Note: the PDK is modified. The flow below ran on IHP SG13G2 with a modified .lib file, in which the cells' delays, pin capacitances and power were randomly rescaled. The results are therefore not those of the original IHP SG13G2. The other PDK files (.lef, .gds, wire RC) are unchanged.

===== config.mk =====
export PLATFORM = ihp-sg13g2
export DESIGN_NAME = vram_console
export DESIGN_NICKNAME = d
export VERILOG_FILES = /design/src/rtl/vram_console.sv
export SDC_FILE = /design/constraint.sdc
export NUM_CORES = 1
export LEC_CHECK = 0
export BUFFER_PORTS_ARGS = -buffer_cell sg13g2_buf_2
export CAP_MARGIN = 10
export CORE_UTILIZATION = 40
export DETAILED_ROUTE_END_ITERATION = 6
export LIB_FILES = /design/modified/sg13g2_stdcell_typ_1p20V_25C.lib
export SYNTH_ARGS = -nofsm -noshare
export SYNTH_HDL_FRONTEND = slang
export SYNTH_SLANG_ARGS = --single-unit
export TNS_END_PERCENT = 1

===== constraint.sdc =====
create_clock -name clk -period 1.7 [get_ports clk]
set_clock_uncertainty 0.2 [all_clocks]
set_input_delay 0.085 -clock clk [delete_from_list [all_inputs] [get_ports clk]]
set_output_delay 0.085 -clock clk [all_outputs]
set_load 0.01 [all_outputs]

===== src/rtl/vram_console.sv =====
// vram_console: text-mode writer for a COLS x ROWS character VRAM.
// Accepts bytes on a valid/ready handshake and writes printable characters
// at a hardware cursor. It interprets CR, LF, BS and FF. Moving the row past
// the bottom wraps to row 0 and blanks that row, which gives a rolling console.
// Ports:
//   clk, rst               clock, asynchronous active-high reset
//   ch_valid/ch_data/ch_ready  byte input handshake
//   v_ada/v_cea/v_din      VRAM write port (address, enable, data)
//   cursor_col/cursor_row  current cursor position
module vram_console #(
  parameter int          COLS   = 60,
  parameter int          ROWS   = 17,
  parameter int          ADDR_W = 10,
  parameter logic [7:0]  BLANK  = 8'h20
) (
  input  logic              clk,
  input  logic              rst,
  input  logic              ch_valid,
  input  logic [7:0]        ch_data,
  output logic              ch_ready,
  output logic [ADDR_W-1:0] v_ada,
  output logic              v_cea,
  output logic [7:0]        v_din,
  output logic [5:0]        cursor_col,
  output logic [4:0]        cursor_row
);

  typedef enum logic [1:0] {IDLE, WRITE, CLR_ROW, CLR_ALL} state_t;

  localparam logic [ADDR_W-1:0] COLS_A   = ADDR_W'(COLS);
  localparam logic [ADDR_W-1:0] ROW_LAST = ADDR_W'(COLS - 1);
  localparam logic [ADDR_W-1:0] ALL_LAST = ADDR_W'(COLS * ROWS - 1);
  localparam logic [5:0]        LAST_COL = 6'(COLS - 1);
  localparam logic [4:0]        LAST_ROW = 5'(ROWS - 1);

  state_t              state_q, state_d;
  logic                ready_q, ready_d;
  logic                cea_q, cea_d;
  logic [ADDR_W-1:0]   ada_q, ada_d;
  logic [7:0]          din_q, din_d;
  logic [5:0]          col_q, col_d;
  logic [4:0]          row_q, row_d;
  logic [ADDR_W-1:0]   base_q, base_d;   // row_q * COLS, kept incrementally
  logic [ADDR_W-1:0]   cnt_q, cnt_d;
  logic                adv_q, adv_d;     // WRITE should advance the cursor (not BS)

  logic [4:0]          nl_row;
  logic [ADDR_W-1:0]   nl_base;

  always_comb begin
    if (row_q == LAST_ROW) begin
      nl_row  = '0;
      nl_base = '0;
    end else begin
      nl_row  = row_q + 5'd1;
      nl_base = base_q + COLS_A;
    end
  end

  always_comb begin
    state_d = state_q;
    ready_d = ready_q;
    cea_d   = cea_q;
    ada_d   = ada_q;
    din_d   = din_q;
    col_d   = col_q;
    row_d   = row_q;
    base_d  = base_q;
    cnt_d   = cnt_q;
    adv_d   = adv_q;

    unique case (state_q)
      IDLE: begin
        ready_d = 1'b1;
        cea_d   = 1'b0;
        if (ch_valid && ready_q) begin
          case (ch_data)
            8'h0D: col_d = '0;
            8'h0A: begin
              col_d   = '0;
              row_d   = nl_row;
              base_d  = nl_base;
              state_d = CLR_ROW;
              ready_d = 1'b0;
              cea_d   = 1'b1;
              ada_d   = nl_base;
              din_d   = BLANK;
              cnt_d   = '0;
            end
            8'h08: begin
              if (col_q != '0) begin
                col_d   = col_q - 6'd1;
                state_d = WRITE;
                ready_d = 1'b0;
                cea_d   = 1'b1;
                ada_d   = base_q + ADDR_W'(col_q) - ADDR_W'(1);
                din_d   = BLANK;
                adv_d   = 1'b0;
              end
            end
            8'h0C: begin
              col_d   = '0;
              row_d   = '0;
              base_d  = '0;
              state_d = CLR_ALL;
              ready_d = 1'b0;
              cea_d   = 1'b1;
              ada_d   = '0;
              din_d   = BLANK;
              cnt_d   = '0;
            end
            default: begin
              if (ch_data >= 8'h20) begin
                state_d = WRITE;
                ready_d = 1'b0;
                cea_d   = 1'b1;
                ada_d   = base_q + ADDR_W'(col_q);
                din_d   = ch_data;
                adv_d   = 1'b1;
              end
            end
          endcase
        end
      end

      WRITE: begin
        if (adv_q && (col_q == LAST_COL)) begin
          col_d   = '0;
          row_d   = nl_row;
          base_d  = nl_base;
          state_d = CLR_ROW;
          cea_d   = 1'b1;
          ada_d   = nl_base;
          din_d   = BLANK;
          cnt_d   = '0;
        end else begin
          if (adv_q) col_d = col_q + 6'd1;
          state_d = IDLE;
          ready_d = 1'b1;
          cea_d   = 1'b0;
        end
      end

      CLR_ROW, CLR_ALL: begin
        if (cnt_q == ((state_q == CLR_ROW) ? ROW_LAST : ALL_LAST)) begin
          state_d = IDLE;
          ready_d = 1'b1;
          cea_d   = 1'b0;
        end else begin
          cnt_d = cnt_q + ADDR_W'(1);
          ada_d = ada_q + ADDR_W'(1);
        end
      end

      default: state_d = IDLE;
    endcase
  end

  always_ff @(posedge clk or posedge rst) begin
    if (rst) begin
      state_q <= IDLE;
      ready_q <= 1'b0;
      cea_q   <= 1'b0;
      ada_q   <= '0;
      din_q   <= '0;
      col_q   <= '0;
      row_q   <= '0;
      base_q  <= '0;
      cnt_q   <= '0;
      adv_q   <= 1'b0;
    end else begin
      state_q <= state_d;
      ready_q <= ready_d;
      cea_q   <= cea_d;
      ada_q   <= ada_d;
      din_q   <= din_d;
      col_q   <= col_d;
      row_q   <= row_d;
      base_q  <= base_d;
      cnt_q   <= cnt_d;
      adv_q   <= adv_d;
    end
  end

  assign ch_ready   = ready_q;
  assign v_cea      = cea_q;
  assign v_ada      = ada_q;
  assign v_din      = din_q;
  assign cursor_col = col_q;
  assign cursor_row = row_q;

endmodule


===== ihp-sg13g2_excerpts/config.mk =====
# Excerpt of ihp-sg13g2/config.mk
# The design's config.mk overrides what is set with ?=.
export DONT_USE_CELLS += \
sg13g2_lgcp_1 \
sg13g2_sighold \
sg13g2_slgcp_1 \
sg13g2_dfrbp_2
export MIN_ROUTING_LAYER    ?= Metal2
export MAX_ROUTING_LAYER    ?= Metal5

===== ihp-sg13g2_excerpts/tech.lef =====
# Excerpt of ihp-sg13g2/lef/sg13g2_tech.lef
LAYER Metal2
  TYPE ROUTING ;
  DIRECTION VERTICAL ;
  PITCH 0.48 ;
  WIDTH 0.20 ;
END Metal2
LAYER Metal3
  TYPE ROUTING ;
  DIRECTION HORIZONTAL ;
  PITCH 0.42 ;
  WIDTH 0.20 ;
END Metal3
LAYER Metal4
  TYPE ROUTING ;
  DIRECTION VERTICAL ;
  PITCH 0.48 ;
  WIDTH 0.20 ;
END Metal4
LAYER Metal5
  TYPE ROUTING ;
  DIRECTION HORIZONTAL ;
  PITCH 0.42 ;
  WIDTH 0.20 ;
END Metal5
# Excerpt of ihp-sg13g2/lef/sg13g2_stdcell.lef
SITE CoreSite
  CLASS CORE ;
  SIZE 0.48 BY 3.78 ;
END CoreSite

===== ihp-sg13g2_excerpts/setRC.tcl =====
# Excerpt of ihp-sg13g2/setRC.tcl
# Resistance in kohm and capacitance in pF, per um of wire. Final timing uses extracted values instead.
set_layer_rc -layer Metal2 -resistance 2.53519E-03 -capacitance 1.69121E-04
set_layer_rc -layer Metal3 -resistance 1.54329E-03 -capacitance 1.82832E-04
set_layer_rc -layer Metal4 -resistance 6.31424E-04 -capacitance 1.66454E-04
set_layer_rc -layer Metal5 -resistance 6.84051E-04 -capacitance 8.57431E-05
set_wire_rc -signal -resistance 2.07259E-03 -capacitance 1.73072E-04
set_wire_rc -clock -resistance 2.48603E-03 -capacitance 1.44812E-04

===== ihp-sg13g2_excerpts/modified/cells.lib =====
/* Modified .lib (not the original IHP SG13G2 values) */
/* Excerpt of the modified library that the flow read. It holds, for a selection of cell families,
   the type with the most instances after synthesis of the first run. It also covers part of the
   worst setup path after layout of the first run. Some of that path's arcs have their delay table,
   with only the index points near the path's slews and loads. Where several tables fit an arc's
   edges, the slowest sets its delay; tables that set no delay on this path are left out. The other
   tables are samples, cut to their first index points. Everything else is left out. */
/* /design/modified/sg13g2_stdcell_typ_1p20V_25C.lib (modified) */
library (sg13g2_stdcell_typ_1p20V_25C) {
  delay_model : table_lookup;
  capacitive_load_unit (1,pf);
  leakage_power_unit : "1pW";
  time_unit : "1ns";
  voltage_unit : "1V";
  nom_voltage : 1.2;
  power_lut_template (POWER_7x7ds1) {
    variable_1 : input_transition_time;
    variable_2 : total_output_net_capacitance;
  }
  lu_table_template (TIMING_DELAY_7x7ds1) {
    variable_1 : input_net_transition;
    variable_2 : total_output_net_capacitance;
  }
  power_lut_template (passive_POWER_7x1ds1) {
    variable_1 : input_transition_time;
  }
  cell (sg13g2_a21oi_1) {
    area : 9.072;
    cell_leakage_power : 95.0159;
    pin (Y) {
      direction : "output";
      function : "!((A1*A2)+B1)";
      max_capacitance : 0.3;
    }
    pin (A1) {
      direction : "input";
      capacitance : 0.00310434;
    }
    pin (A2) {
      direction : "input";
      capacitance : 0.00314097;
    }
    pin (B1) {
      direction : "input";
      capacitance : 0.00296464;
    }
  }
  cell (sg13g2_a221oi_1) {
    area : 14.5152;
    pin (Y) {
      direction : "output";
      function : "!((A1*A2)+(B1*B2)+C1)";
      max_capacitance : 0.3;
      timing () {
        related_pin : "B1";
        timing_sense : negative_unate;
        timing_type : combinational;
        when : "(A1 * !A2 * B2 * !C1)";
        cell_fall (TIMING_DELAY_7x7ds1) {
          index_1 ("0.0186, 0.0966");
          index_2 ("0.001, 0.0234");
          values ( \
            "0.035188, 0.108218", \
            "0.0594711, 0.140808" \
          );
        }
      }
    }
    pin (A1) {
      direction : "input";
      capacitance : 0.00305555;
    }
    pin (A2) {
      direction : "input";
      capacitance : 0.00309254;
    }
    pin (B1) {
      direction : "input";
      capacitance : 0.00301227;
    }
    pin (B2) {
      direction : "input";
      capacitance : 0.00311121;
    }
    pin (C1) {
      direction : "input";
      capacitance : 0.00294158;
    }
  }
  cell (sg13g2_and2_1) {
    area : 9.072;
    cell_leakage_power : 195.406;
    pin (X) {
      direction : "output";
      function : "(A*B)";
      max_capacitance : 0.3;
    }
    pin (A) {
      direction : "input";
      capacitance : 0.00233916;
    }
    pin (B) {
      direction : "input";
      capacitance : 0.00233323;
    }
  }
  cell (sg13g2_and3_1) {
    area : 12.7008;
    pin (X) {
      direction : "output";
      function : "(A*B*C)";
      max_capacitance : 0.3;
      timing () {
        related_pin : "A";
        timing_sense : positive_unate;
        timing_type : combinational;
        cell_fall (TIMING_DELAY_7x7ds1) {
          index_1 ("0.0186, 0.0966, 0.174");
          index_2 ("0.001, 0.0234");
          values ( \
            "0.0518847, 0.10093", \
            "0.0817398, 0.13205", \
            "0.10088, 0.152622" \
          );
        }
      }
    }
    pin (A) {
      direction : "input";
      capacitance : 0.00233286;
    }
    pin (B) {
      direction : "input";
      capacitance : 0.00231326;
    }
    pin (C) {
      direction : "input";
      capacitance : 0.00232068;
    }
  }
  cell (sg13g2_buf_1) {
    area : 7.2576;
    cell_leakage_power : 146.722;
    pin (X) {
      direction : "output";
      function : "A";
      max_capacitance : 0.3;
      timing () {
        related_pin : "A";
        timing_sense : positive_unate;
        timing_type : combinational;
        cell_fall (TIMING_DELAY_7x7ds1) {
          index_1 ("0.0186, 0.0966");
          index_2 ("0.001, 0.0234");
          values ( \
            "0.0400507, 0.0819972", \
            "0.0649658, 0.108023" \
          );
        }
      }
    }
    pin (A) {
      direction : "input";
      capacitance : 0.00176544;
    }
  }
  cell (sg13g2_dfrbpq_1) {
    area : 48.9888;
    cell_leakage_power : 454.359;
    pin (Q) {
      direction : "output";
      function : "IQ";
      max_capacitance : 0.3;
    }
    pin (CLK) {
      direction : "input";
      capacitance : 0.00276968;
      internal_power () {
        rise_power (passive_POWER_7x1ds1) {
          index_1 ("0.0186, 0.0966, 0.174");
          values ( \
            "0.019111, 0.0184427, 0.0184883" \
          );
        }
      }
    }
    pin (D) {
      direction : "input";
      capacitance : 0.00141962;
    }
    pin (RESET_B) {
      direction : "input";
      capacitance : 0.00508666;
    }
    ff (IQ,IQN) {
      clear : "RESET_B'";
      clocked_on : "CLK";
      next_state : "D";
    }
  }
  cell (sg13g2_dfrbpq_2) {
    area : 50.8032;
    pin (Q) {
      direction : "output";
      function : "IQ";
      max_capacitance : 0.6;
      timing () {
        related_pin : "CLK";
        timing_sense : non_unate;
        timing_type : rising_edge;
        cell_fall (TIMING_DELAY_7x7ds1) {
          index_1 ("0.0186, 0.0966, 0.174");
          index_2 ("0.001, 0.0468");
          values ( \
            "0.176804, 0.242919", \
            "0.216635, 0.282674", \
            "0.243469, 0.309503" \
          );
        }
      }
    }
    pin (CLK) {
      direction : "input";
      capacitance : 0.00277906;
    }
    pin (D) {
      direction : "input";
      capacitance : 0.00142328;
    }
    pin (RESET_B) {
      direction : "input";
      capacitance : 0.00513072;
    }
    ff (IQ,IQN) {
      clear : "RESET_B'";
      clocked_on : "CLK";
      next_state : "D";
    }
  }
  cell (sg13g2_inv_1) {
    area : 5.4432;
    cell_leakage_power : 61.1131;
    pin (Y) {
      direction : "output";
      function : "!(A)";
      max_capacitance : 0.3;
      timing () {
        related_pin : "A";
        timing_sense : negative_unate;
        timing_type : combinational;
        cell_rise (TIMING_DELAY_7x7ds1) {
          index_1 ("0.0186, 0.0966, 0.174");
          index_2 ("0.001, 0.0234");
          values ( \
            "0.0152179, 0.0628237", \
            "0.0294767, 0.0942605", \
            "0.0365999, 0.119162" \
          );
        }
      }
    }
    pin (A) {
      direction : "input";
      capacitance : 0.00243733;
    }
  }
  cell (sg13g2_mux2_1) {
    area : 18.144;
    cell_leakage_power : 258.656;
    pin (X) {
      direction : "output";
      function : "(!S*A0)+(S*A1)";
      max_capacitance : 0.3;
      timing () {
        related_pin : "A1";
        timing_sense : positive_unate;
        timing_type : combinational;
        cell_fall (TIMING_DELAY_7x7ds1) {
          index_1 ("0.0186, 0.0966");
          index_2 ("0.001, 0.0234, 0.039");
          values ( \
            "0.0669255, 0.11852, 0.144407", \
            "0.0887857, 0.141062, 0.167083" \
          );
        }
      }
    }
    pin (A0) {
      direction : "input";
      capacitance : 0.00186297;
    }
    pin (A1) {
      direction : "input";
      capacitance : 0.00193269;
    }
    pin (S) {
      direction : "input";
      capacitance : 0.00338371;
    }
  }
  cell (sg13g2_nand2_1) {
    area : 7.2576;
    cell_leakage_power : 105.619;
    pin (Y) {
      direction : "output";
      function : "!(A*B)";
      max_capacitance : 0.3;
      internal_power () {
        related_pin : "B";
        rise_power (POWER_7x7ds1) {
          index_1 ("0.0186, 0.0966, 0.174");
          index_2 ("0.001, 0.0234");
          values ( \
            "0.00314577, 0.0033837", \
            "0.00289975, 0.00316417", \
            "0.00308737, 0.00306472" \
          );
        }
      }
    }
    pin (A) {
      direction : "input";
      capacitance : 0.00213559;
    }
    pin (B) {
      direction : "input";
      capacitance : 0.00220381;
    }
  }
  cell (sg13g2_nand2_2) {
    area : 10.8864;
    pin (Y) {
      direction : "output";
      function : "!(A*B)";
      max_capacitance : 0.6;
      timing () {
        related_pin : "A";
        timing_sense : negative_unate;
        timing_type : combinational;
        cell_rise (TIMING_DELAY_7x7ds1) {
          index_1 ("0.0186, 0.0966, 0.174");
          index_2 ("0.001, 0.0468");
          values ( \
            "0.0239204, 0.101431", \
            "0.0455971, 0.151342", \
            "0.0560708, 0.190667" \
          );
        }
      }
    }
    pin (A) {
      direction : "input";
      capacitance : 0.0041378;
    }
    pin (B) {
      direction : "input";
      capacitance : 0.00422772;
    }
  }
  cell (sg13g2_nor2_1) {
    area : 7.2576;
    cell_leakage_power : 66.3388;
    pin (Y) {
      direction : "output";
      function : "!(A+B)";
      max_capacitance : 0.3;
      timing () {
        related_pin : "A";
        timing_sense : negative_unate;
        timing_type : combinational;
        cell_rise (TIMING_DELAY_7x7ds1) {
          index_1 ("0.0186, 0.0966");
          index_2 ("0.001, 0.0234");
          values ( \
            "0.0335583, 0.138334", \
            "0.0524885, 0.163232" \
          );
        }
      }
    }
    pin (A) {
      direction : "input";
      capacitance : 0.00258458;
    }
    pin (B) {
      direction : "input";
      capacitance : 0.0024812;
    }
  }
  cell (sg13g2_o21ai_1) {
    area : 9.072;
    cell_leakage_power : 108.91;
    pin (Y) {
      direction : "output";
      function : "!((A1+A2)*B1)";
      max_capacitance : 0.3;
      timing () {
        related_pin : "A1";
        timing_sense : negative_unate;
        timing_type : combinational;
        cell_rise (TIMING_DELAY_7x7ds1) {
          index_1 ("0.0186, 0.0966");
          index_2 ("0.001, 0.0234");
          values ( \
            "0.0541416, 0.181138", \
            "0.0772321, 0.207386" \
          );
        }
      }
      internal_power () {
        related_pin : "B1";
        rise_power (POWER_7x7ds1) {
          index_1 ("0.0186, 0.0966");
          index_2 ("0.001, 0.0234");
          values ( \
            "0.00293444, 0.0038243", \
            "0.00266869, 0.00341533" \
          );
        }
      }
    }
    pin (A1) {
      direction : "input";
      capacitance : 0.00229265;
    }
    pin (A2) {
      direction : "input";
      capacitance : 0.00227161;
    }
    pin (B1) {
      direction : "input";
      capacitance : 0.00218255;
    }
  }
  cell (sg13g2_or2_1) {
    area : 9.072;
    cell_leakage_power : 106.852;
    pin (X) {
      direction : "output";
      function : "(A+B)";
      max_capacitance : 0.3;
    }
    pin (A) {
      direction : "input";
      capacitance : 0.00249344;
    }
    pin (B) {
      direction : "input";
      capacitance : 0.00232009;
    }
  }
  cell (sg13g2_or4_1) {
    area : 14.5152;
    pin (X) {
      direction : "output";
      function : "(A+B+C+D)";
      max_capacitance : 0.3;
      timing () {
        related_pin : "C";
        timing_sense : positive_unate;
        timing_type : combinational;
        cell_fall (TIMING_DELAY_7x7ds1) {
          index_1 ("0.0186, 0.0966");
          index_2 ("0.001, 0.0234, 0.039");
          values ( \
            "0.206135, 0.313567, 0.365393", \
            "0.237913, 0.346137, 0.397752" \
          );
        }
      }
    }
    pin (A) {
      direction : "input";
      capacitance : 0.00261373;
    }
    pin (B) {
      direction : "input";
      capacitance : 0.00252212;
    }
    pin (C) {
      direction : "input";
      capacitance : 0.00248903;
    }
    pin (D) {
      direction : "input";
      capacitance : 0.00240611;
    }
  }
  cell (sg13g2_xnor2_1) {
    area : 14.5152;
    cell_leakage_power : 194.767;
    pin (Y) {
      direction : "output";
      function : "!(A^B)";
      max_capacitance : 0.3;
      timing () {
        related_pin : "A";
        timing_sense : non_unate;
        timing_type : combinational;
        cell_rise (TIMING_DELAY_7x7ds1) {
          index_1 ("0.0186, 0.0966, 0.174");
          index_2 ("0.001, 0.0234, 0.039");
          values ( \
            "0.0598357, 0.205057, 0.303982", \
            "0.0901316, 0.240441, 0.339767", \
            "0.108952, 0.271004, 0.371187" \
          );
        }
      }
    }
    pin (A) {
      direction : "input";
      capacitance : 0.00455365;
    }
    pin (B) {
      direction : "input";
      capacitance : 0.00412153;
    }
  }
}

(results with the modified .lib)
Word level (Yosys, flattened, before mapping)
Cells that the tools add are included.

Flip-flop bits (word level): 54. Input port bits: 11. Output and inout port bits: 31. Word-level logic and storage cells: 119.

Add/subtract/negate cells: 8. Magnitude comparators: 1. Equality and inequality tests: 24. Mux-type cells: 58. Bitwise logic cells: 1. Reductions and logical operators: 17.

Operators with widths (count): 10-bit two-way mux (12); 10-bit one-hot mux with 3 select lines (2); 10-bit one-hot mux with 2 select lines (2); 10-bit one-hot mux with 4 select lines (1); 8-bit by 4-bit == test with 1-bit output (second input constant) (4); 8-bit two-way mux (4); 6-bit two-way mux (4); 6-bit one-hot mux with 2 select lines (2); 8-bit one-hot mux with 3 select lines (1); 10-bit by 1-bit adder with 10-bit output (second input constant) (2); 5-bit one-hot mux with 2 select lines (2); 2-bit inequality test (second input constant) (8); 8-bit one-hot mux with 2 select lines (1); 5-bit two-way mux (3); 5-bit AND reduction (3); 1-bit two-way mux (12); 3-bit inequality test (second input constant) (4); 1-bit one-hot mux with 3 select lines (4); 6-bit AND reduction (2); 10-bit by 6-bit adder with 10-bit output (1); 10-bit by 6-bit adder with 10-bit output (second input constant) (1); 10-bit == test (1); 2-bit two-way mux (5); 10-bit by 1-bit subtractor with 10-bit output (second input constant) (1); other kinds (22) (27).

Logic depth before layout (Yosys ltp)
Gate-level depths: netlist of the first run.

Depth in word-level cells: 6. Depth in mapped cells: 12. Depth with buffers taken out: 8.

Worst setup path before layout of the first run
No wires, ideal clock.

Path kind: register -> register. Start: register col_q[3] (netlist: cursor_col[3]). End: register ada_q[9] (netlist: v_ada[9]). Library setup time: 128 ps. Arrival: 1438 ps. Data required time: 1372 ps. Path slack: -67 ps. Cell stages (with the launch flop): 11. Buffers on the path: 2. Clock period less this slack: 1767 ps. Path through: dfrbpq_1 > buf_2 > nand4_1 > or3_1 > a221oi_1 > a21o_1 > buf_2 > mux2_1 > and2_1 > or4_1 > nand3_1.

Longest elaborated chain between the ends: 6. Elaborated cells on any way between the ends: 13. Classes of those cells: add/sub (2); eq/ne (3); mux (5); reduce/logical (3).

RTL lines: start: declaration (line 41) `logic [5:0] col_q, col_d;`; start signal: assignment (line 177) `col_q <= col_d;`; 10-bit by 6-bit adder with 10-bit output (line 96, 117); 10-bit by 1-bit subtractor with 10-bit output (line 96) `ada_d = base_q + ADDR_W'(col_q) - ADDR_W'(1);`; 10-bit two-way mux (line 91) `if (col_q != '0) begin`; 10-bit one-hot mux with 4 select lines (line 77) `case (ch_data)`; 10-bit two-way mux (line 76) `if (ch_valid && ready_q) begin`; 10-bit one-hot mux with 3 select lines (line 72) `unique case (state_q)`; end signal: assignment (line 164) `ada_q <= '0;`; end signal: assignment (line 175) `ada_q <= ada_d;`; end: declaration (line 39) `logic [ADDR_W-1:0] ada_q, ada_d;`.

Parallel ways exist; a longest one is shown, timed or not. The select of a mux whose other input is x is not followed. A chain may end at the register's enable or synchronous reset.

Final worst setup path of the first run
Start: register col_q[2] (netlist: cursor_col[2]). End: register ada_q[8] (netlist: v_ada[8]).

Same word-level chain as after synthesis.

The excerpt's cells in the synthesized netlist of the first run
Cells by type: o21ai_1 (count 77, area of all instances 698.5 µm²); nand2_1 (count 67, area of all instances 486.3 µm²); dfrbpq_1 (count 54, area of all instances 2645.4 µm²); buf_1 (count 50, area of all instances 362.9 µm²); nor2_1 (count 46, area of all instances 333.8 µm²); a21oi_1 (count 37, area of all instances 335.7 µm²); inv_1 (count 23, area of all instances 125.2 µm²); and2_1 (count 19, area of all instances 172.4 µm²); mux2_1 (count 13, area of all instances 235.9 µm²); or2_1 (count 13, area of all instances 117.9 µm²); a221oi_1 (count 12, area of all instances 174.2 µm²); or4_1 (count 10, area of all instances 145.2 µm²); xnor2_1 (count 10, area of all instances 145.2 µm²); and3_1 (count 6, area of all instances 76.2 µm²); other types (14) (count 151, area of all instances 1585.0 µm²); all cells (count 588, area of all instances 7639.7 µm²).

Cell delays on the worst setup path of the routed design of the first run
Extracted parasitics: loads include the wires, and delays are computed at the effective capacitance, not at the whole load.

Path kind: register -> register. Clock arrival at the launching flip-flop: 0.1680 ns.

Arcs: dfrbpq_2 (arc CLK -> Q, transitions rise -> fall, wire delay to the input 0.0000 ns, input transition 0.0400 ns, fanout 7, load 0.0253 pF, cell delay 0.2227 ns); buf_1 (arc A -> X, transitions fall -> fall, wire delay to the input 0.0001 ns, input transition 0.0544 ns, fanout 2, load 0.0084 pF, cell delay 0.0654 ns); buf_1 (arc A -> X, transitions fall -> fall, wire delay to the input 0.0001 ns, input transition 0.0271 ns, fanout 1, load 0.0068 pF, cell delay 0.0537 ns); nand2_2 (arc A -> Y, transitions fall -> rise, wire delay to the input 0.0001 ns, input transition 0.0232 ns, fanout 1, load 0.0052 pF, cell delay 0.0324 ns); a221oi_1 (arc B1 -> Y, transitions rise -> fall, wire delay to the input 0.0001 ns, input transition 0.0311 ns, fanout 2, load 0.0068 pF, cell delay 0.0582 ns); or4_1 (arc C -> X, transitions fall -> fall, wire delay to the input 0.0001 ns, input transition 0.0692 ns, fanout 2, load 0.0082 pF, cell delay 0.2615 ns); and3_1 (arc A -> X, transitions fall -> fall, wire delay to the input 0.0001 ns, input transition 0.0705 ns, fanout 2, load 0.0082 pF, cell delay 0.0878 ns); or4_1 (arc C -> X, transitions fall -> fall, wire delay to the input 0.0001 ns, input transition 0.0318 ns, fanout 2, load 0.0129 pF, cell delay 0.2685 ns); mux2_1 (arc A1 -> X, transitions fall -> fall, wire delay to the input 0.0003 ns, input transition 0.0907 ns, fanout 2, load 0.0075 pF, cell delay 0.1023 ns); or4_1 (arc D -> X, transitions fall -> fall, wire delay to the input 0.0001 ns, input transition 0.0328 ns, fanout 1, load 0.0033 pF, cell delay 0.1913 ns); nand3_1 (arc A -> Y, transitions fall -> rise, wire delay to the input 0.0000 ns, input transition 0.0527 ns, fanout 1, load 0.0017 pF, cell delay 0.0446 ns).

Arrival: 1.5574 ns. Data required time: 1.5455 ns. Path slack: -0.0119 ns.

(results with the modified .lib)
==> flow_summary.json, run 1 <==
{
  "io_buffers": 41,
  "routed_wl_mm": 17.4,
  "vdd_drop_max_mv": 16.2,
  "synth_nets": 599,
  "chipWidth_um": 173,
  "finalPower_w": 0.00882,
  "yosys.area_share.simple_pct": 31.1,
  "hp-class": "in2reg",
  "worst_pin_slew_ns": 0.247,
  "clock.fmax_mhz": 584,
  "drv_fanout": 0,
  "fin_tns_setup_ns": -0.0119,
  "cts_root_buf": "buf_4",
  "route.vias.total": 4731,
  "detail-route-antenna-nets": 0,
  "synth_top_area_cell": "dfrbpq_1",
  "via_per_inst": 6.53,
  "ys.flop_type": "dfrbpq_1",
  "p_leak_nw": 663,
  "syn_area_sq_um": 7640,
  "ys_seq_elements": 54,
  "critPathCaptureType": "flop",
  "clock_sink_count": 54,
  "path_clk_slew_ns": 0.04,
  "fill_cells": 1146,
  "crit_slowest_cell": "or4_1",
  "fin_crit_sh_pct": 101,
  "fp.coreArea_sq_um": 18700,
  "clockBufferDepth": 2,
  "setup_slack_ns": -0.0119,
  "synth_comb_area_leader": "simple AND/OR/NAND/NOR gates",
  "grt_pass1_vias": 4498,
  "dp_hpwl_mm": 13.6,
  "cap_viol_max_count": 0,
  "hold_violations": 0,
  "synth_mux_area_share_pct": 3.09,
  "grt_max_degree": 9,
  "cp_common_cell": "or4_1",
  "yosysSeqAreaShare_pct": 34.6,
  "first_pass_iters": 4,
  "grt_usage_pct": 7.60,
  "netlist.area_leader.share_pct": 34.6,
  "cellPowerDensity_nw_per_um2": 989,
  "layout_common_cells": "125 x buf_1, 77 x o21ai_1, 62 x nand2_1",
  "die_y_um": 173,
  "grt_pass1_wl_mm": 27.4,
  "cts_tree": "built",
  "yosysWarnings": 1,
  "crit_required_ns": 1.55,
  "area_delta_synth_final_pct": 16.8,
  "nWellTaps": 0,
  "slew_violations": 0,
  "status": "finished, violations left",
  "htree_levels": 3,
  "holdWs_ns": 0.0487,
  "critPathArrivalTime_ns": 1.56,
  "critPathMaxFanout": 7,
  "n_antenna_cell": 0,
  "max_stage_delay_ns": 0.27,
  "rsz0062_at_grt": "yes",
  "finalSetupViolations": 1,
  "period_minus_slack_ns": 1.71,
  "place.gp.congestion": 0.500,
  "rows": 36,
  "start_util_pct": 40.8,
  "critPathTopFamily": "simple AND/OR/NAND/NOR gates",
  "ys_types": 28,
  "crit_chain": "buf_1, buf_1, nand2_2, a221oi_1, or4_1, and3_1, or4_1, mux2_1, or4_1, nand3_1",
  "clk_latency_ns": 0.17,
  "wl_per_cell_um": 24.0,
  "drc": 0,
  "cts_buffers": 9,
  "nets": 730,
  "synth_compound_area_share_pct": 20.7,
  "mostFrequentLayoutCell": "buf_1",
  "die_area_sq_um": 30000,
  "antenna_found_initial": 0,
  "synthCells": 588,
  "drt_iter0_drc": 338,
  "crit_type": "reg2reg",
  "grt_overflow": 0,
  "violations": "setup timing",
  "start_kind": "flop",
  "path_buf_inv": 2,
  "synth_xor_area_share_pct": 3.23,
  "slew_headroom_pct": 90.1,
  "synthTopCellsByArea": "dfrbpq_1 35%, o21ai_1 9.1%, nand2_1 6.4%, buf_1 4.7%, a21oi_1 4.4%",
  "layout-drive-gt1-share_pct": 10.6,
  "ioPinCount": 42,
  "syn_area_per_cell_sq_um": 13.0
}
## kinds of logic after synthesis
kind of cell | Yosys count
AO/OA/AOI/OAI | 158
flip-flops | 54
buffers and inverters | 80
XOR/XNOR | 17
AND/OR/NAND/NOR | 266
multiplexers | 13
## metrics by stage
stage	worst slack (ns)	utilization [%]	instances	cell area, sq um
floorplan	0.00664	-	588	7700
global placement	-0.0317	44.4	674	8330
detailed placement	-0.0645	44.4	674	8330
CTS	0.0123	46.4	701	8690
global route	-0.0878	47.6	724	8920
finish	-0.0119	47.6	724	8920
## area by class of cell
type	count	area [sq um]	share of cell area, %
Clock buffer	16	196	2.20
Inverter	23	125	1.40
Multi-Input combinational cell	454	4490	50.3
Sequential cell	54	2660	29.8
Timing Repair Buffer	177	1450	16.3
## flip-flops by register name, indices dropped and copies added, names as in the netlist
register    flops
cursor_col      6
v_cea           1
v_ada          10
ch_ready        1
cursor_row      5
state_q         2
v_din           8
adv_q           1
base_q         10
cnt_q          10
## routing by layer
layer / wire (um) / up-vias / GRT usage [%]
Metal1: - / 2362 / -
Metal2: 8660 / 2187 / 18.9
Metal3: 7700 / 173 / 12.1
Metal4: 871 / 9 / 0.0450
Metal5: 143 / - / 0.139
## synthesized netlist by cell type, drive strengths merged (5+ instances only)
| master | n |
|---|---|
| o21ai | 77 |
| nand2 | 67 |
| buf | 57 |
| dfrbpq | 54 |
| nor2 | 46 |
| a21oi | 37 |
| nand3 | 25 |
| inv | 23 |
| nand2b | 21 |
| a22oi | 20 |
| and2 | 19 |
| nor3 | 17 |
| mux2 | 13 |
| nor4 | 13 |
| or2 | 13 |
| a21o | 12 |
| a221oi | 12 |
| or4 | 10 |
| xnor2 | 10 |
| nor2b | 9 |
| nand4 | 7 |
| xor2 | 7 |
| and3 | 6 |
| and4 | 5 |
## power breakdown
part           switching, W  internal, W
logic               0.00178      0.00200
registers          0.000230      0.00412
clock network      0.000286     0.000405
## timing repair
| action | in CTS | in global routing |
|---|---|---|
| setup buffers | 2 | 23 |
| hold endpoints to repair | 10 | 0 |
| hold buffers | 9 | 0 |
| pin swaps | 3 | 13 |
| resized for setup | 1 | 17 |
| endpoints found under the setup margin | 10 | 14 |
## worst register-to-register path, stage by stage, from the launching register on
cell and delay [ns]:
dfrbpq_2 0.22, buf_1 0.07, buf_1 0.05, nand2_2 0.03, a221oi_1 0.06, or4_1 0.26
and3_1 0.09, or4_1 0.27, mux2_1 0.10, or4_1 0.19, nand3_1 0.04
## path summary, 6_finish.rpt
kind | start | end | slack (ns) | cells after the start
worst min register to register | v_din[5]$_DFFE_PP0P_ | v_din[5]$_DFFE_PP0P_ | 0.09 | 2
max in group asynchronous | rst | cursor_col[1]$_DFFE_PP0P_ | 0.66 | 5
worst max register to register | cursor_col[2]$_DFFE_PP0P_ | v_ada[8]$_DFFE_PP0P_ | -0.01 | 10
worst min-delay path | ch_valid | adv_q$_DFFE_PP0P_ | 0.05 | 6
worst max-delay path | cursor_col[2]$_DFFE_PP0P_ | v_ada[8]$_DFFE_PP0P_ | -0.01 | 10
min in group asynchronous | rst | cursor_row[2]$_DFFE_PP0P_ | 0.26 | 3
(Power assumes the default switching activity.)
==> run 2: changes to the inputs <==
--- a/config.mk
+++ b/config.mk
@@ -7,9 +7,10 @@
 export LEC_CHECK = 0
 export BUFFER_PORTS_ARGS = -buffer_cell sg13g2_buf_2
 export CAP_MARGIN = 10
-export CORE_UTILIZATION = 40
+export CORE_UTILIZATION = 51
 export DETAILED_ROUTE_END_ITERATION = 6
 export LIB_FILES = /design/modified/sg13g2_stdcell_typ_1p20V_25C.lib
+export PLACE_DENSITY = 0.74
 export SYNTH_ARGS = -nofsm -noshare
 export SYNTH_HDL_FRONTEND = slang
 export SYNTH_SLANG_ARGS = --single-unit
(results with the modified .lib)
==> run 2 against run 1 <==
  * The run now ends clean
  * Critical endpoint unchanged
  * Register-to-register slack better by 0.02 ns
  * Clock-buffer cell count stayed put
  * Combinational power shrank 3%
  * Critical path type unchanged
==> flow_summary.json, run 2 (synthesis gave the netlist of run 1 again) <==
{
  "post-route-util_pct": 59.5,
  "die_area_sq_um": 24800,
  "worst_pin_slew_ns": 0.244,
  "grt_overflow": 0,
  "crit_required_ns": 1.55,
  "dp_hpwl_mm": 13.4,
  "rows": 32,
  "place.gp.congestion": 0.535,
  "whs_path_depth": 3,
  "n_antenna_cell": 0,
  "vdd_drop_max_mv": 16.8,
  "comb_power_share_pct": 42.0,
  "finalPower_w": 0.00873,
  "first_pass_iters": 5,
  "layout-drive-gt1-share_pct": 10.2,
  "critPathCaptureType": "flop",
  "clockBufferDepth": 2,
  "cts_tree": "built",
  "slew_headroom_pct": 90.3,
  "hold_violations": 0,
  "fin_crit_sh_pct": 99.3,
  "critPathMaxFanout": 6,
  "crit_slowest_cell": "or3_1",
  "path_clk_slew_ns": 0.05,
  "status": "completed",
  "critPathArrivalTime_ns": 1.54,
  "grt_usage_pct": 9.41,
  "ioPinCount": 42,
  "route.vias.total": 4681,
  "io_buffers": 41,
  "detail-route-antenna-nets": 0,
  "power_frac_seq_pct": 49.9,
  "slew_violations": 0,
  "htree_levels": 3,
  "max_stage_delay_ns": 0.25,
  "cts_buffers": 9,
  "area_delta_synth_final_pct": 14.8,
  "start_util_pct": 51.8,
  "antenna_found_initial": 0,
  "grt_max_degree": 9,
  "nWellTaps": 0,
  "p_leak_nw": 419,
  "drc": 0,
  "crit_chain": "nand4_1, or3_1, a221oi_1, buf_2, a21o_1, buf_4, nor2_1, or4_1, nand3_1",
  "clk_latency_ns": 0.17,
  "clock_sink_count": 54,
  "finalSetupViolations": 0,
  "routed_wl_mm": 16.8,
  "grt_pass1_wl_mm": 27.2,
  "grt_pass1_vias": 4455,
  "dr_wl_metal4_mm": 1.26,
  "wl_metal3_mm": 7.34,
  "p_sw_w": 0.00226,
  "cellPowerDensity_nw_per_um2": 995,
  "crit_type": "reg2reg",
  "fp.coreArea_sq_um": 14700,
  "start_kind": "flop",
  "wl_per_cell_um": 23.8,
  "period_minus_slack_ns": 1.69,
  "switching_share_pct": 25.9,
  "reg2reg_depth": 9,
  "drv_fanout": 0,
  "p_int_w": 0.00647,
  "clock.fmax_mhz": 592,
  "drt_iter0_drc": 345,
  "rsz0062_at_grt": "yes",
  "cap_viol_max_count": 0,
  "wirelength_metal2_mm": 8.12,
  "hp-class": "in2reg",
  "nets": 714,
  "layout_common_cells": "109 x buf_1, 77 x o21ai_1, 64 x nand2_1",
  "clock_power_share_pct": 8.1,
  "via_per_inst": 6.61,
  "mostFrequentLayoutCell": "buf_1",
  "cts_root_buf": "buf_4",
  "die_y_um": 157,
  "chipWidth_um": 157
}
-- run 2: cell types whose count changed in the layout (fill, tap and decap cells not counted), sizes merged --
cell and delta:
dlygate4sd3 -1, buf -15
-- run 2: power by group through the flow --
stage	combinational [W]	sequential (W)	clock [W]
after global routing	0.00403	0.00441	0.000771
after detailed placement	0.00351	0.00438	0
after global placement	0.00343	0.00436	0
after floorplan	0.00253	0.00434	0
after CTS	0.00354	0.00434	0.000722
final	0.00367	0.00436	0.000704
-- run 2: routing by layer --
layer	vias to the layer above	track usage, %	part of all wire, %
Metal5	-	0	0.66
Metal4	12	0.369	7.5
Metal3	218	14.5	44
Metal2	2114	23.9	48
Metal1	2337	-	-
-- run 2: worst max-delay path, delay by kind of cell, from the launching register on --
family	cells	cell delay (ns)
AOI/OAI and AO/OA	2	0.24
buffers and inverters	2	0.18
DFF	1	0.19
and+or+nand+nor	5	0.76
-- run 2: area by class of cell --
type                       instances  area (sq um)
clock buffer                      16           196
fill                             837          5970
inverter                          23           125
multi-input combinational        454          4460
sequential                        54          2660
timing repair buffer             161          1340
-- run 2: per-stage QoR --
step	area [sq um]	std cells	worst slack, ns	TNS (ns)	hold WS, ns
final	8770	708	0.0114	0	0.0305
after global routing	8770	708	-0.0981	-0.304	0.0276
after CTS	8650	697	0.00468	0	0.0202
after detailed placement	8320	672	-0.0151	-0.0251	0.0444
after global placement	8320	672	0.0153	0	0.0355
after floorplan	7700	588	0.00664	0	-0.0263
-- run 2: what timing repair did --
action                                 4_1_cts  5_1_grt
gates cloned                                 0        0
gates resized for setup                      0       14
endpoints found under the hold margin        9        0
setup endpoints to repair                    2       14
setup buffers                                1       11
hold buffers                                 8        0
pin swaps                                    2       10
-- run 2: path summary, 6_finish.rpt --
| check | startpoint | end | slack, ns |
|---|---|---|---|
| max | adv_q$_DFFE_PP0P_ | v_ada[8]$_DFFE_PP0P_ | 0.01 |
| max reg2reg | adv_q$_DFFE_PP0P_ | v_ada[8]$_DFFE_PP0P_ | 0.01 |
| min in group asynchronous | rst | cursor_row[1]$_DFFE_PP0P_ | 0.05 |
| max in group asynchronous | rst | v_ada[9]$_DFFE_PP0P_ | 1.01 |
| min | ch_data[2] | cursor_row[2]$_DFFE_PP0P_ | 0.03 |
| min reg2reg | cnt_q[3]$_DFFE_PP0P_ | cnt_q[3]$_DFFE_PP0P_ | 0.10 |
==> run 3: changes to the inputs <==
--- a/config.mk
+++ b/config.mk
@@ -8,6 +8,7 @@
 export BUFFER_PORTS_ARGS = -buffer_cell sg13g2_buf_2
 export CAP_MARGIN = 10
 export CORE_UTILIZATION = 51
+export CTS_BUF_LIST = sg13g2_buf_8
 export DETAILED_ROUTE_END_ITERATION = 6
 export LIB_FILES = /design/modified/sg13g2_stdcell_typ_1p20V_25C.lib
 export PLACE_DENSITY = 0.74
(results with the modified .lib)
==> run 3 against run 2 <==
  * Sequential cell count is the same
  * Highest routed layer unchanged
  * Critical path type unchanged
  * Critical path depth is the same
  * Cell area grew 0.83%
  * Utilization grew 0.49 points
  * First-iteration DRC count grew 0.58%
  * Sequential share of layout area shrank 0.27 points
  * Register-to-register slack is essentially flat
  * Fmax grew 0.20%
  * Die area is the same
  * Sequential power is essentially flat
  * Wire length is essentially flat
==> flow_summary.json, run 3 (synthesis gave the netlist of run 1 again) <==
{
  "pre_cts_slack_ns": -0.0151,
  "start_util_pct": 51.8,
  "path_clk_slew_ns": 0.03,
  "p_sw_w": 0.00230,
  "period_minus_slack_ns": 1.69,
  "mostFrequentLayoutCell": "buf_1",
  "die_y_um": 157,
  "nets": 717,
  "place.gp.congestion": 0.535,
  "routed_wl_mm": 16.8,
  "finalSetupViolations": 0,
  "first_pass_iters": 5,
  "start_kind": "flop",
  "critPathArrivalTime_ns": 1.49,
  "clock.fmax_mhz": 593,
  "cts_buffers": 9,
  "clock_power_share_pct": 10.5,
  "hp-class": "in2reg",
  "switching_share_pct": 25.6,
  "placed_area_sq_um": 8320,
  "vdd_drop_max_mv": 23.2,
  "route.vias.total": 4600,
  "n_antenna_cell": 0,
  "wl_per_cell_um": 23.7,
  "antenna_found_initial": 0,
  "die_area_sq_um": 24800,
  "status": "completed",
  "cap_viol_max_count": 0,
  "grt_overflow": 0,
  "slew_headroom_pct": 90.9,
  "rows": 32,
  "crit_start": "cursor_col[3]$_DFFE_PP0P_",
  "rsz0062_at_grt": "yes",
  "power_frac_seq_pct": 48.6,
  "clk_latency_ns": 0.13,
  "cts_root_buf": "buf_8",
  "area_delta_synth_final_pct": 15.8,
  "comb_power_share_pct": 41.0,
  "drv_fanout": 0,
  "htree_levels": 3,
  "multi_input_area_sq_um": 4460,
  "layout_common_cells": "108 x buf_1, 77 x o21ai_1, 64 x nand2_1",
  "dp_hpwl_mm": 13.4,
  "io_buffers": 41,
  "chipWidth_um": 157,
  "cellPowerDensity_nw_per_um2": 1020,
  "critPathCaptureType": "flop",
  "slew_violations": 0,
  "setup_slack_ns": 0.0147,
  "reg2reg_from": "cursor_col[3]$_DFFE_PP0P_",
  "crit_required_ns": 1.50,
  "clock_sink_count": 54,
  "drt_iter0_drc": 347,
  "nWellTaps": 0,
  "detail-route-antenna-nets": 0,
  "crit_type": "reg2reg",
  "hold_violations": 0,
  "fill_cells": 843,
  "postLayoutCellArea_sq_um": 8850,
  "p_int_w": 0.00669,
  "cts_tree": "built",
  "p_leak_nw": 415,
  "critPathMaxFanout": 6,
  "grt_pass1_vias": 4462,
  "final-seq-area_sq_um": 2650,
  "grt_pass1_wl_mm": 27.3,
  "fin_crit_sh_pct": 99.1,
  "via_per_inst": 6.47,
  "grt_max_degree": 9,
  "layout-drive-gt1-share_pct": 9.56,
  "min_from": "ch_data[7]",
  "fp.coreArea_sq_um": 14700,
  "worst_pin_slew_ns": 0.229,
  "ioPinCount": 42,
  "grt_usage_pct": 9.48,
  "drc": 0,
  "clockBufferDepth": 2
}
run 3: critical path, cell delays in order (launching register included):
cell,delay (ns)
dfrbpq_2,0.20
nand4_1,0.16
or3_1,0.25
a221oi_1,0.16
buf_2,0.10
a21o_1,0.09
buf_4,0.08
nor2_1,0.04
or4_1,0.25
nand3_1,0.05
run 3: layer usage:
metal	wire length [um]	vias to the layer above	share of wire, %	GRT usage [%]
Metal3	7390	174	44	14.5
Metal1	-	2345	-	-
Metal2	8320	2079	49	24.1
Metal5	2	-	0.012	0
Metal4	1140	2	6.8	0.369
run 3: what timing repair did:
action,4_1_cts,5_1_grt
setup buffers,1,14
hold endpoints to repair,8,0
pin swaps,2,10
endpoints found under the setup margin,2,15
resized for setup,0,12
hold buffers,8,0
run 3: path summary, 6_finish.rpt:
path / end / slack (ns) / cells past startpoint
hold / removal: adv_q$_DFFE_PP0P_ / 0.04 / 5
max in group asynchronous: v_ada[9]$_DFFE_PP0P_ / 0.96 / 4
setup reg to reg: v_ada[8]$_DFFE_PP0P_ / 0.01 / 9
min in group asynchronous: cursor_row[3]$_DFFE_PP0P_ / 0.10 / 3
setup / recovery: v_ada[8]$_DFFE_PP0P_ / 0.01 / 9
hold reg to reg: v_din[5]$_DFFE_PP0P_ / 0.09 / 2
run 3: stage by stage:
stage          power [W]  hold slack (ns)  setup TNS (ns)  utilization, %  std cells
4_1_cts          0.00885           0.0228               0            59.0        697
3_3_place_gp     0.00779           0.0355               0            56.4        672
5_1_grt          0.00946           0.0429          -0.264            60.0        711
6_report         0.00898           0.0431               0            60.0        711
2_1_floorplan    0.00687          -0.0263               0               -        588
3_5_place_dp     0.00789           0.0444         -0.0251            56.4        672
run 3: area by class of cell:
type | count | area share (%)
clock inverters | 7 | 0.431
clock buffers | 9 | 2.40
repair buffers | 164 | 15.3
multi-input cells | 454 | 50.4
inverters | 23 | 1.42
flip-flops and latches | 54 | 30.0
run 3: power groups by stage:
stage	clock network (W)	logic [W]	registers, W
after floorplan	0	0.00253	0.00434
after global placement	0	0.00343	0.00436
after detailed placement	0	0.00351	0.00438
after CTS	0.000949	0.00354	0.00436
final	0.000939	0.00368	0.00436
after global routing	0.00100	0.00405	0.00441
